$ cat config.mk
export PLATFORM = asap7
export DESIGN_NAME = fifo_tx_ctrl
export DESIGN_NICKNAME = d
export VERILOG_FILES = /design/src/rtl/fifo_tx_ctrl.sv
export SDC_FILE = /design/constraint.sdc
export NUM_CORES = 1
export LEC_CHECK = 0
export BUFFER_PORTS_ARGS = -buffer_cell BUFx2_ASAP7_75t_R
export CAP_MARGIN = 20
export CORE_ASPECT_RATIO = 0.75
export CORE_MARGIN = 1.5
export CORE_UTILIZATION = 25
export CORNER = BC
export CTS_BUF_LIST = BUFx2_ASAP7_75t_R
export DETAILED_ROUTE_END_ITERATION = 16
export HOLD_SLACK_MARGIN = 10.0
export PLACE_DENSITY = 0.57
export SYNTH_ARGS = -nofsm -noshare
export SYNTH_HDL_FRONTEND = slang
export SYNTH_SLANG_ARGS = --single-unit
export TNS_END_PERCENT = 30
$ cat constraint.sdc
# times in ps, capacitances in fF
create_clock -name CLK -period 180 [get_ports CLK]
set_clock_uncertainty 10 [all_clocks]
set_input_delay 9 -clock CLK [delete_from_list [all_inputs] [get_ports CLK]]
set_output_delay 9 -clock CLK [all_outputs]
set_load 1 [all_outputs]
$ cat src/rtl/fifo_tx_ctrl.sv
// fifo_tx_ctrl: reader side of the result FIFO. Pops one byte per frame and
// hands it to the UART TX over a level valid/busy handshake.
//
// Ports:
//   CLK        clock
//   Reset      asynchronous active-low reset
//   Embty      FIFO empty flag
//   Data       FIFO read data, valid the cycle after a pop
//   valid      FIFO toggle flag, flips once per successful pop
//   ALU_valid  ALU write strobe to the FIFO (blocks popping)
//   RD_valid   register-file write strobe to the FIFO (blocks popping)
//   TX_busy    UART busy; rise acks the byte, fall ends the frame
//   RD_EN      FIFO pop request (combinational, one cycle wide)
//   TX_Data    byte presented to the UART (registered)
//   TX_valid   byte-available level to the UART (registered)
//   Busy       high whenever the controller is not idle
module fifo_tx_ctrl #(
    parameter int width = 8,
    parameter int GAP   = 2
) (
    input  logic             CLK,
    input  logic             Reset,
    input  logic             Embty,
    input  logic [width-1:0] Data,
    input  logic             valid,
    input  logic             ALU_valid,
    input  logic             RD_valid,
    input  logic             TX_busy,
    output logic             RD_EN,
    output logic [width-1:0] TX_Data,
    output logic             TX_valid,
    output logic             Busy
);

    localparam int GW = (GAP > 0) ? $clog2(GAP + 1) : 1;

    typedef enum logic [2:0] {
        S_IDLE,
        S_FETCH,
        S_SEND,
        S_DRAIN,
        S_GAP
    } state_t;

    state_t        state_q;
    logic          valid_q;
    logic [GW-1:0] gcnt_q;
    logic          toggle;

    // The FIFO flips valid on every real pop; a missing flip means the pop
    // was lost and must be retried.
    assign toggle = valid ^ valid_q;

    // Pending FIFO writes always win over a pop; Reset gating keeps the
    // request low while the block is held in reset.
    assign RD_EN = Reset && (state_q == S_IDLE) && !Embty
                   && !ALU_valid && !RD_valid && !TX_busy;

    assign Busy = (state_q != S_IDLE);

    always_ff @(posedge CLK or negedge Reset) begin
        if (!Reset) begin
            state_q  <= S_IDLE;
            valid_q  <= 1'b0;
            gcnt_q   <= '0;
            TX_Data  <= '0;
            TX_valid <= 1'b0;
        end else begin
            valid_q <= valid;
            unique case (state_q)
                S_IDLE: begin
                    if (RD_EN) begin
                        state_q <= S_FETCH;
                    end
                end
                S_FETCH: begin
                    if (toggle) begin
                        TX_Data  <= Data;
                        TX_valid <= 1'b1;
                        state_q  <= S_SEND;
                    end else begin
                        state_q <= S_IDLE;
                    end
                end
                S_SEND: begin
                    if (TX_busy) begin
                        TX_valid <= 1'b0;
                        state_q  <= S_DRAIN;
                    end
                end
                S_DRAIN: begin
                    if (!TX_busy) begin
                        gcnt_q  <= GW'(GAP);
                        state_q <= (GAP == 0) ? S_IDLE : S_GAP;
                    end
                end
                S_GAP: begin
                    gcnt_q <= gcnt_q - 1'b1;
                    if (gcnt_q <= GW'(1)) begin
                        state_q <= S_IDLE;
                    end
                end
                default: begin
                    state_q <= S_IDLE;
                end
            endcase
        end
    end

endmodule

# Yosys cells after proc, flatten, opt, wreduce, memory -nomap -nowiden
# Index checks and enable logic that the tools add are counted.
# op_classes
addsub	1
order_cmp	1
eq_ne	9
n_mux	11
bitwise_logic	1
n_reduce_logical	17
# ops
operator	count
$pmux 3 s5	1
$mux 3	4
$ne 2x2->1 const B	5
$eq 3x2->1 const B	2
$logic_and 1x1->1	5
$logic_not 1->1	4
$mux 2	2
$pmux 2 s2	1
$reduce_and 2->1	2
$reduce_and 4->1	1
$reduce_bool 2->1	2
$eq 3x1->1 const B	1
$eq 3x3->1 const B	1
$logic_not 3->1	1
$reduce_and 3->1	1
$reduce_bool 3->1	1
$le 2x1->1 const B	1
$mux 1	2
$pmux 1 s2	1
$sub 2x1->2 const B	1
$xor 1x1->1	1
# totals
reg_bits	15
out_inout_bits	11

# Logic depth before layout (Yosys ltp)
# Gate-level depths: netlist of run 1.
# depth
depth_word	8
depth_mapped	5

# Least setup slack after synthesis of run 1
# OpenSTA, ideal clock, no wires.
# synth_path
path_kind	flip-flop to flip-flop
startpoint	reg state_q[0]
endpoint	reg TX_valid
setup_time_ps	14.6
arrival_time_ps	139.3
required_time_ps	155.4
path_slack_ps	16.0
path_stages_with_launch	6
path_buffers	2
cell_sequence	DFFASRHQNx1 INVx1 AND4x1 BUFx6f BUFx12f OA22x2
# synth_between
elab_chain_len	3
elab_cells_between_ends	7
classes_between	4 x eq/ne; 1 x mux; 2 x reduce/logical
# synth_rtl
item	line_no	source
start: declaration	45	state_t state_q;
start signal: assignment	94	state_q <= (GAP == 0) ? S_IDLE : S_GAP;
$eq 3x1->1 or $eq 3x2->1 (tied branches)	70	unique case (state_q)
$ne 2x2->1 (no source line) or $reduce_bool 2->1 (tied branches)	n/a	
$reduce_and 3->1 (no source line)	n/a	
end signal: assignment	67	TX_valid <= 1'b0;
end signal: assignment	79	TX_valid <= 1'b1;
end signal: assignment	87	TX_valid <= 1'b0;
end: declaration	31	output logic TX_valid,
# Parallel ways exist; a longest one is shown, timed or not.
# A chain may end at the register's enable or synchronous reset.

# Worst setup path after layout of run 1
# layout_path
startpoint	reg valid_q
endpoint	reg TX_Data[3]
# layout_between
elab_chain_len	2
# layout_rtl
item	line_no	source
start: declaration	46	logic valid_q;
start signal: assignment	69	valid_q <= valid;
$xor 1x1->1	52	assign toggle = valid ^ valid_q;
$reduce_and 2->1 (no source line)	n/a	
end signal: assignment	78	TX_Data <= Data;
end: declaration	30	output logic [width-1:0] TX_Data,
# No other way between the ends.

==> summary.txt, run 1 <==
Synthesis
  – Synth area leader: DFFASRHQNx1
  – Largest family of logic cells by synthesized area: simple AND/OR/NAND/NOR gates
  – Synth warn: 1
  – Share of the synthesized area in the top cell type: a little over half
  – Yosys cell types: 18
  – Synth area leaders: DFFASRHQNx1, AO21x2, INVx1
  – Adder-cell share of the synthesized area: 0%
  – Syn Inst Count: 74
  – #FFs+latches synth: 15
  – XOR/XNOR share of the synthesized area: 1.63%
  – Post-synthesis simple-gate area fraction: between 20% and 30%
  – Compound-gate portion of the synthesized area: 13.0%
  – Mean area per synthesized cell: around 0.15 um^2
  – Synthesized area: roughly 11 um^2
  – Seq/Total Area, Yosys: between 50% and 60%

STA
  – Actual slew at the worst max-slew pin: 45.5 ps
  – Hold Fails Final Rpt: 0
  – Fin. max-slew vios: 0
  – TNS Setup: 0 ps
  – Final setup viols: 0
  – Final period utilization: about 93%
  – Rel. slew slack: 85.8%
  – Max Freq: approximately 6.0 GHz
  – Final worst path period need: between 150 and 200 ps
  – RSZ-0062 raised after global routing: no

Global route
  – Overflow after GRT: 0
  – Vias in the first global route: 903
  – Pin count of the biggest net entering global routing: 16
  – GR Util All Layers: around 3.2%
  – First-pass GRT wire length: ~370 um

Final layout
  – Most frequent cells in the layout: BUFx2, INVx1, DFFASRHQNx1, TIEHIx1, NOR2x1
  – P&R area growth vs syn: 60.3%
  – Share of cells above drive strength 1: between 50% and 60%
  – Layout Nets: between 150 and 200
  – # diodes: 0
  – Commonest non-fill, non-tap cell in the layout: BUFx2
  – Post-route cell area: between 15 and 20 um^2

Drt
  – Antenna-violating nets left: 0
  – Vias per cell: around 4.6
  – Routed wl M3: ~90 um
  – M4 WL: 17 um
  – Final WL: approximately 210 um
  – Via Count: 905
  – Drt pass-1 iters: 2
  – Initial DRC count: 11
  – M2 wire length: ~84 um
  – Post-DR wirelength/cell: between 1 and 1.5 um
  – DRC Markers: 0

Setup path
  – Crit. End Element: register
  – CP Buf/Inv Count: 2
  – Worst EP arrival: 177 ps
  – Required time worst endpoint: 189 ps
  – Critical path type: register to register
  – Peak per-stage delay on the critical path: approximately 45 ps
  – Critical path's slowest cell: DFFASRHQNx1
  – Crit path cell chain: XNOR2x1 -> AND4x1 -> BUFx3 -> AO21x2 -> BUFx2
  – Worst Setup Start Kind: register
  – CP Max Fanout: 10
  – Cell family with most CP delay: flip-flops

Clocking
  – Root Buffer: BUFx2
  – Clk sinks: 15
  – Register clock-pin slew on the reported worst setup and hold paths: between 15 and 20 ps
  – Clock Latency Late Sink: 31 ps
  – H-tree depth: 1
  – Total CTS buffers: 3
  – Maximum clock path buffer count: 2
  – Clock tree from TritonCTS: done

Power
  – Flop pwr share: 38.3%
  – Int Power: about 420 uW
  – Psw: 196 uW
  – PD cells: between 30,000 and 40,000 mW/mm^2
  – Leakage: around 8.2 nW
  – Sw Share: between 30% and 40%
  – Combinational power share: between 50 and 60%
  – Clock power frac: between 10% and 20%
  – Peak VDD IR: 0.00649 V

Floorplan
  – Rows: 20
  – DIE AREA: ~92 um^2
  – Effective utilization at floorplan: 26.5%
  – Die Height: between 8 and 9 um
  – Die width: about 11 um
  – # IOs: 26
  – Core Box Area: approximately 41 um^2

Run status
  – Outcome: finished clean

Place
  – Placement Cell Area: ~14 um^2
  – Final Wtd Congestion: 0.489
  – Detail Placement HPWL: roughly 170 um
  – # port buffers: 25

Flow run
  – Max_cap viols: 0

Worst hold path
  – Type of the most critical hold path: primary input to register
[sequential cells by signal (all words and copies together) (netlist names)]
name	flops
TX_Data	8
state_q	3
gcnt_q	2
TX_valid	1
valid_q	1
[power groups by stage]
stage	Clock (mW)	Sequential [mW]	Combinational [mW]
floorplan	0	0.241	0.186
global route	0.0725	0.240	0.334
finish	0.0673	0.238	0.315
detailed placement	0	0.240	0.266
CTS	0.0698	0.237	0.319
global placement	0	0.240	0.265
[timing repair]
item,CTS,global route
hold buffers,35,0
gates resized for setup,0,0
setup buffers,0,0
hold endpoints to repair,28,0
endpoints found under the setup margin,0,0
[worst paths after layout]
check | from | endpoint | slack (ps) | depth (start not counted)
max in group asynchronous | Reset | TX_Data[4] | 131 | 5
worst min register to register | gcnt_q[0] | gcnt_q[0] | 35 | 2
min in group asynchronous | Reset | TX_valid | 17 | 5
worst max-delay path | valid_q | TX_Data[3] | 12 | 5
worst max register to register | valid_q | TX_Data[3] | 12 | 5
worst min-delay path | TX_busy | state_q[2] | 11 | 6
[routing by layer]
layer,part of all wire [%],GRT usage [%],vias to the layer above
M7,0,0,-
M6,0,0,0
M5,8.9,2.50,0
M4,8.0,1.63,15
M3,42,5.35,41
M2,39,6.52,476
M1,-,-,373
[cells in the mapped netlist]
library cell  instances
INVx1                18
DFFASRHQNx1          15
NOR2x1                9
AO21x2                8
AND4x1                4
AND3x1                3
NAND2x1               3
AND2x2                2
OA21x2                2
OR3x1                 2
AOI21x1               1
BUFx12f               1
BUFx6f                1
OA211x2               1
OA22x2                1
OR2x6                 1
TIEHIx1               1
XNOR2x1               1
[cells by family after synthesis]
kind of cell | Yosys count
flip-flops | 15
other | 1
AND/OR/NAND/NOR | 24
AO/OA/AOI/OAI | 13
buffers and inverters | 20
XOR/XNOR | 1
[area by class of cell]
cell class                      instances  area (um^2)
Clock buffer                            4        0.292
Fill cell                             220         23.3
Inverter                               18        0.787
Multi-Input combinational cell         38         3.82
Sequential cell                        15         5.69
Tap cell                               40         1.17
Tie cell                               15        0.656
Timing Repair Buffer                   65         4.81
[worst register-to-register path, delay by kind of cell (launching register included)]
kind                   cells  stage delay [ps]
buffers and inverters      2               34
flip-flops                 1               45
XOR/XNOR                   1               18
AO/OA/AOI/OAI              1               22
AND/OR/NAND/NOR            1               26
[stage by stage]
stage	hold slack (ps)	power, mW	std cells	setup slack (ps)	util [%]
after floorplan	-17.9	0.427	88	16.0	-
after global placement	4.08	0.505	156	28.4	35.5
after detailed placement	4.27	0.506	156	27.6	35.5
after CTS	10.5	0.626	195	13.1	42.5
after global routing	12.2	0.646	195	7.31	42.5
final	11.4	0.620	195	12.1	42.5
(Power assumes the default switching activity.)
==> inputs of run 2 (changes only) <==
==> constraint.sdc (replaced) <==
# times in ps, capacitances in fF
create_clock -name CLK -period 210 [get_ports CLK]
set_clock_uncertainty 10 [all_clocks]
set_input_delay 10.5 -clock CLK [delete_from_list [all_inputs] [get_ports CLK]]
set_output_delay 10.5 -clock CLK [all_outputs]
set_load 1 [all_outputs]
==> summary.txt, run 2 (synthesis gave the netlist of run 1 again) <==
STA
  – TNS Setup: 0 ps (unchanged)
  – Final setup viols: 0 (unchanged)
  – Hold Fails Final Rpt: 0 (unchanged)
  – Max Freq: 5.67 GHz (was 5.96 GHz)
  – Fin. max-slew vios: 0 (unchanged)
  – Final worst path period need: 176 ps (was 168 ps)
  – RSZ-0062 raised after global routing: no (unchanged)
  – Rel. slew slack: 84.3% (was 85.8%)
  – Final period utilization: 84.0% (was 93.3%)
  – Actual slew at the worst max-slew pin: 50.2 ps (was 45.5 ps)

Final layout
  – Share of cells above drive strength 1: 53.6% (was 54.2%)
  – Post-route cell area: 17.0 um^2 (was 17.2 um^2)
  – # diodes: 0 (unchanged)
  – Multi-input gate area: 3.82 um^2 (unchanged)
  – Top flop regs: TX_Data: 8 flops, state_q: 3 flops, gcnt_q: 2 flops (unchanged)
  – Max reg flops: 8 (unchanged)
  – Top reg by flops: TX_Data (unchanged)
  – Layout fillers: 215 (was 220)
  – Area occupied by registers: 5.69 um^2 (unchanged)
  – Most frequent cells in the layout: BUFx2, INVx1, DFFASRHQNx1, TIEHIx1, NOR2x1 (unchanged)
  – Commonest non-fill, non-tap cell in the layout: BUFx2 (unchanged)
  – P&R area growth vs syn: 58.4% (was 60.3%)
  – Layout Nets: 169 (was 171)

Floorplan
  – Core Box Area: 40.5 um^2 (unchanged)
  – Rows: 20 (unchanged)
  – Die Height: 8.68 um (unchanged)
  – Die width: 10.6 um (unchanged)
  – Effective utilization at floorplan: 26.5% (unchanged)
  – DIE AREA: 91.7 um^2 (unchanged)
  – # IOs: 26 (unchanged)

Clocking
  – Maximum clock path buffer count: 2 (unchanged)
  – Buffer count from post-CTS setup fixing: 0 (unchanged)
  – Cts repair resizes: 0 (unchanged)
  – Clk sinks: 15 (unchanged)
  – Register clock-pin slew on the reported worst setup and hold paths: 21 ps (was 18 ps)
  – Root Buffer: BUFx2 (unchanged)
  – Total CTS buffers: 3 (unchanged)
  – Clock tree from TritonCTS: done (unchanged)
  – H-tree depth: 1 (unchanged)
  – Clock Latency Late Sink: 32 ps (was 31 ps)
  – CTS hold repair buffers: 35 (unchanged)

Place
  – # port buffers: 25 (unchanged)
  – Detail Placement HPWL: 164 um (was 165 um)
  – Placement Cell Area: 14.1 um^2 (was 14.4 um^2)
  – Final Wtd Congestion: 0.494 (was 0.489)

Global route
  – GR Util All Layers: 3.17% (was 3.20%)
  – Pin count of the biggest net entering global routing: 16 (unchanged)
  – Vias in the first global route: 859 (was 903)
  – First-pass GRT wire length: 372 um (was 374 um)
  – Overflow after GRT: 0 (unchanged)

Power
  – Leakage: 7.91 nW (was 8.16 nW)
  – Total power draw: 524 uW (was 620 uW)
  – Peak VDD IR: 0.00505 V (was 0.00649 V)
  – PD cells: 30,800 mW/mm^2 (was 36,000 mW/mm^2)

Drt
  – Drt pass-1 iters: 2 (unchanged)
  – Antenna-violating nets left: 0 (unchanged)
  – Final WL: 225 um (was 213 um)
  – Initial DRC count: 8 (was 11)
  – Via Count: 895 (was 905)
  – DRC Markers: 0 (unchanged)
  – Post-DR wirelength/cell: 1.17 um (was 1.09 um)
  – Vias per cell: 4.64 (about the same)

Setup path
  – Worst EP arrival: 185 ps (was 177 ps)
  – RR Startpoint: state_q[0] (was valid_q)
  – Critical path type: register to register (unchanged)
  – Crit. End Element: register (unchanged)
  – Required time worst endpoint: 219 ps (was 189 ps)
  – Worst Reg-to-Reg Cells: 5 (unchanged)
  – CP Max Fanout: 8 (was 10)
  – RR Endpoint: TX_Data[7] (was TX_Data[3])
  – Flop2flop setup slack: 34 ps (was 12 ps)
  – Worst Setup Start Kind: register (unchanged)

Worst hold path
  – WHS Endpoint: state_q[2] (unchanged)
  – Worst Hold Depth: 6 (unchanged)
  – Worst hold start: TX_busy (unchanged)
  – Type of the most critical hold path: primary input to register (unchanged)

Run status
  – Outcome: finished clean (unchanged)

Flow run
  – Max_cap viols: 0 (unchanged)
## run 2: stage by stage
| step | instances | utilization (%) | setup WS [ps] | hold WS [ps] |
|---|---|---|---|---|
| after floorplan | 88 | - | 46.0 | -16.4 |
| after CTS | 192 | 41.8 | 34.1 | 10.2 |
| final | 193 | 42.0 | 33.7 | 12.8 |
| after global routing | 193 | 42.0 | 28.0 | 11.7 |
| after global placement | 153 | 34.8 | 48.7 | 5.52 |
| after detailed placement | 153 | 34.8 | 48.4 | 5.50 |
## run 2: power breakdown
| group | total [mW] | internal, mW | switching (mW) |
|---|---|---|---|
| Combinational | 0.258 | 0.163 | 0.0956 |
| Clock | 0.0562 | 0.0209 | 0.0353 |
| Sequential | 0.209 | 0.169 | 0.0398 |
| Total | 0.524 | 0.353 | 0.171 |
## run 2: cell type report
| type | instances | area share [%] |
|---|---|---|
| clock inverter | 1 | 0.343 |
| timing repair buffer | 63 | 27.2 |
| multi-input combinational | 38 | 22.5 |
| inverter | 18 | 4.63 |
| tie | 15 | 3.86 |
| clock buffer | 3 | 1.29 |
| sequential | 15 | 33.4 |
| tap | 40 | 6.86 |
## run 2: worst max-delay path by stage
stage,from,endpoint,slack (ps),depth (start not counted)
detailed placement,state_q[0],TX_valid,48,4
global placement,state_q[0],TX_valid,49,4
finish,state_q[0],TX_Data[7],34,5
CTS,state_q[0],TX_Data[7],34,5
floorplan,state_q[0],TX_valid,46,5
global route,state_q[0],TX_Data[7],28,6
## run 2: worst max-delay path, stage by stage (launching register included)
cell and delay, ps:
DFFASRHQNx1 59, INVx1 15, AND4x1 25, BUFx3 21
AO21x2 18, BUFx2 12
## run 2: routing by layer
metal / track usage [%] / wire [um] / up-vias
M3: 5.75 / 102 / 46
M6: 0 / 0 / 0
M7: 0 / 0 / -
M5: 1.68 / 15 / 0
M4: 1.98 / 19 / 13
M1: - / - / 369
M2: 6.32 / 88 / 467
==> inputs of run 3 (changes only) <==
--- a/config.mk
+++ b/config.mk
@@ -14,7 +14,7 @@
 export CTS_BUF_LIST = BUFx2_ASAP7_75t_R
 export DETAILED_ROUTE_END_ITERATION = 16
 export HOLD_SLACK_MARGIN = 10.0
-export PLACE_DENSITY = 0.57
+export PLACE_DENSITY = 0.59
 export SYNTH_ARGS = -nofsm -noshare
 export SYNTH_HDL_FRONTEND = slang
 export SYNTH_SLANG_ARGS = --single-unit
==> constraint.sdc (replaced) <==
# times in ps, capacitances in fF
create_clock -name CLK -period 140 [get_ports CLK]
set_clock_uncertainty 10 [all_clocks]
set_input_delay 7 -clock CLK [delete_from_list [all_inputs] [get_ports CLK]]
set_output_delay 7 -clock CLK [all_outputs]
set_load 1 [all_outputs]
==> summary.txt, run 3 (synthesis gave the netlist of run 1 again) <==
Run status
  – Outcome: complete, but fails checks (was finished clean)
  – Failing checks: setup timing

Final layout
  – Top flop regs: TX_Data: 8 flops, state_q: 3 flops, gcnt_q: 2 flops (unchanged)
  – Share of cells above drive strength 1: 59.1% (was 53.6%)
  – Layout Nets: 180 (was 169)
  – P&R area growth vs syn: 70.2% (was 58.4%)
  – Max reg flops: 8 (unchanged)
  – Top reg by flops: TX_Data (unchanged)
  – Layout fillers: 207 (was 215)
  – # diodes: 0 (unchanged)
  – Most frequent cells in the layout: BUFx2, INVx1, DFFASRHQNx1, TIEHIx1, BUFx3 (was BUFx2, INVx1, DFFASRHQNx1, TIEHIx1, NOR2x1)
  – Fin util: 45.1% (was 42.0%)
  – Commonest non-fill, non-tap cell in the layout: BUFx2 (unchanged)

Setup path
  – CP Buf/Inv Count: 2 (was 3)
  – Critical path's slowest cell: DFFASRHQNx1 (unchanged)
  – Peak per-stage delay on the critical path: 47 ps (was 59 ps)
  – Critical path type: register to register (unchanged)
  – Worst Setup Start Kind: register (unchanged)
  – CP Max Fanout: 5 (was 8)
  – Cell family with most CP delay: flip-flops (unchanged)
  – Worst Reg-to-Reg Cells: 5 (unchanged)
  – Required time worst endpoint: 159 ps (was 219 ps)
  – Start point of the critical path: state_q[1] (was state_q[0])
  – Crit. End Element: register (unchanged)
  – RR Startpoint: state_q[1] (was state_q[0])
  – Flop2flop setup slack: -20 ps (was 34 ps)
  – Crit path cell chain: BUFx3 -> AND4x2 -> BUFx6f -> NOR2x1 -> AO21x2 (was INVx1 -> AND4x1 -> BUFx3 -> AO21x2 -> BUFx2)
  – RR Endpoint: TX_Data[6] (was TX_Data[7])
  – Worst EP arrival: 178 ps (was 185 ps)

Drt
  – Initial DRC count: 1 (was 8)
  – Final WL: 256 um (was 225 um)
  – Post-DR wirelength/cell: 1.25 um (was 1.17 um)
  – Antenna-violating nets left: 0 (unchanged)
  – Vias per cell: 4.66 (was 4.64)
  – Drt pass-1 iters: 2 (unchanged)
  – DRC Markers: 0 (unchanged)
  – Via Count: 951 (was 895)

Worst hold path
  – Worst Hold Depth: 5 (was 6)
  – WHS Endpoint: TX_Data[7] (was state_q[2])
  – Type of the most critical hold path: primary input to register (unchanged)
  – Worst hold start: Data[7] (was TX_busy)

STA
  – Final period utilization: 114% (was 84.0%)
  – RSZ-0062 raised after global routing: yes (was no)
  – Final setup viols: 15 (was 0)
  – Final Worst Setup Slack: -19.6 ps (was 33.7 ps)
  – Hold Fails Final Rpt: 0 (unchanged)
  – Max Freq: 6.27 GHz (was 5.67 GHz)
  – Rel. slew slack: 84.9% (was 84.3%)
  – Final worst path period need: 160 ps (was 176 ps)
  – Actual slew at the worst max-slew pin: 48.3 ps (was 50.2 ps)
  – Fin. max-slew vios: 0 (unchanged)
  – Final Hold Slack: 13.2 ps (was 12.8 ps)

Global route
  – Overflow after GRT: 0 (unchanged)
  – Top Usage Layer GRT: M3 (was M2)
  – Pin count of the biggest net entering global routing: 19 (was 16)
  – Vias in the first global route: 953 (was 859)
  – GR Util All Layers: 3.34% (was 3.17%)
  – M4 global-route usage: 1.72% (was 1.98%)
  – First-pass GRT wire length: 396 um (was 372 um)
  – M2 usage: 6.33% (was 6.32%)
  – M3 GRT Util: 6.39% (was 5.75%)

Power
  – Leakage: 9.49 nW (was 7.91 nW)
  – Int Power: 547 uW (was 353 uW)
  – Combinational power share: 51.3% (was 49.4%)
  – Psw: 262 uW (was 171 uW)
  – Peak VDD IR: 0.00937 V (was 0.00505 V)
  – Clock power frac: 10.8% (was 10.7%)
  – PD cells: 44,200 mW/mm^2 (was 30,800 mW/mm^2)
  – Sw Share: 32.4% (was 32.6%)
  – Flop pwr share: 37.9% (was 39.9%)

Clocking
  – H-tree depth: 1 (unchanged)
  – Total CTS buffers: 3 (unchanged)
  – Maximum clock path buffer count: 2 (unchanged)
  – Register clock-pin slew on the reported worst setup and hold paths: 19 ps (was 21 ps)
  – Root Buffer: BUFx2 (unchanged)
  – Clock tree from TritonCTS: done (unchanged)
  – Clk sinks: 15 (unchanged)
  – Clock Latency Late Sink: 31 ps (was 32 ps)

Floorplan
  – Core Box Area: 40.5 um^2 (unchanged)
  – # IOs: 26 (unchanged)
  – Die Height: 8.68 um (unchanged)
  – Die width: 10.6 um (unchanged)
  – Effective utilization at floorplan: 26.5% (unchanged)
  – Rows: 20 (unchanged)
  – DIE AREA: 91.7 um^2 (unchanged)

Place
  – # port buffers: 25 (unchanged)
  – Final Wtd Congestion: 0.497 (was 0.494)
  – Detail Placement HPWL: 173 um (was 164 um)

Flow run
  – Max_cap viols: 0 (unchanged)
[run 3: power by group through the flow]
stage | logic, mW | registers (mW) | clock network, mW
finish | 0.415 | 0.306 | 0.0873
global route | 0.434 | 0.310 | 0.0924
CTS | 0.403 | 0.302 | 0.0878
detailed placement | 0.355 | 0.310 | 0
global placement | 0.350 | 0.310 | 0
floorplan | 0.239 | 0.310 | 0
[run 3: worst max path at each step]
stage	end	slack [ps]	cells after the start
2_1_floorplan	TX_valid	-24	5
3_3_place_gp	TX_valid	-10	4
3_5_place_dp	TX_Data[6]	-12	4
4_1_cts	RD_EN	-19	4
5_1_grt	RD_EN	-25	4
6_report	TX_Data[6]	-20	5
[run 3: repair_timing]
item                                    in CTS  in global routing
setup buffers                                4                  0
gates cloned                                 0                  2
pin swaps                                    8                  0
hold buffers                                35                  1
endpoints found under the setup margin      14                 16
gates resized for setup                      3                  6
hold endpoints to repair                    28                  1
[run 3: metal layers]
metal  vias up  wire length, um
M7           -                0
M6           0                0
M5           0               17
M4          15               25
M3          53              121
M2         492               91
M1         391                -
[run 3: area by class of cell]
type	count	area (um^2)	area share, %
Tie cell	15	0.656	3.59
Sequential cell	15	5.69	31.1
Clock buffer	4	0.292	1.59
Timing Repair Buffer	74	5.73	31.3
Inverter	18	0.802	4.39
Tap cell	40	1.17	6.38
Multi-Input combinational cell	38	3.95	21.6
[run 3: worst register-to-register path, stage delays in order (launching register included)]
cell and delay, ps:
DFFASRHQNx1 47, BUFx3 20, AND4x2 32, BUFx6f 18, NOR2x1 11, AO21x2 19
[run 3: per-stage QoR]
step           cell area [um^2]  total power [mW]  TNS (ps)  worst slack, ps  instances
2_1_floorplan              11.4             0.549      -239            -24.0         88
3_5_place_dp               14.6             0.665      -115            -11.6        158
4_1_cts                    17.8             0.793      -180            -18.9        201
5_1_grt                    18.3             0.836      -291            -25.1        204
6_report                   18.3             0.809      -241            -19.6        204
3_3_place_gp               14.6             0.660     -98.3            -10.2        158
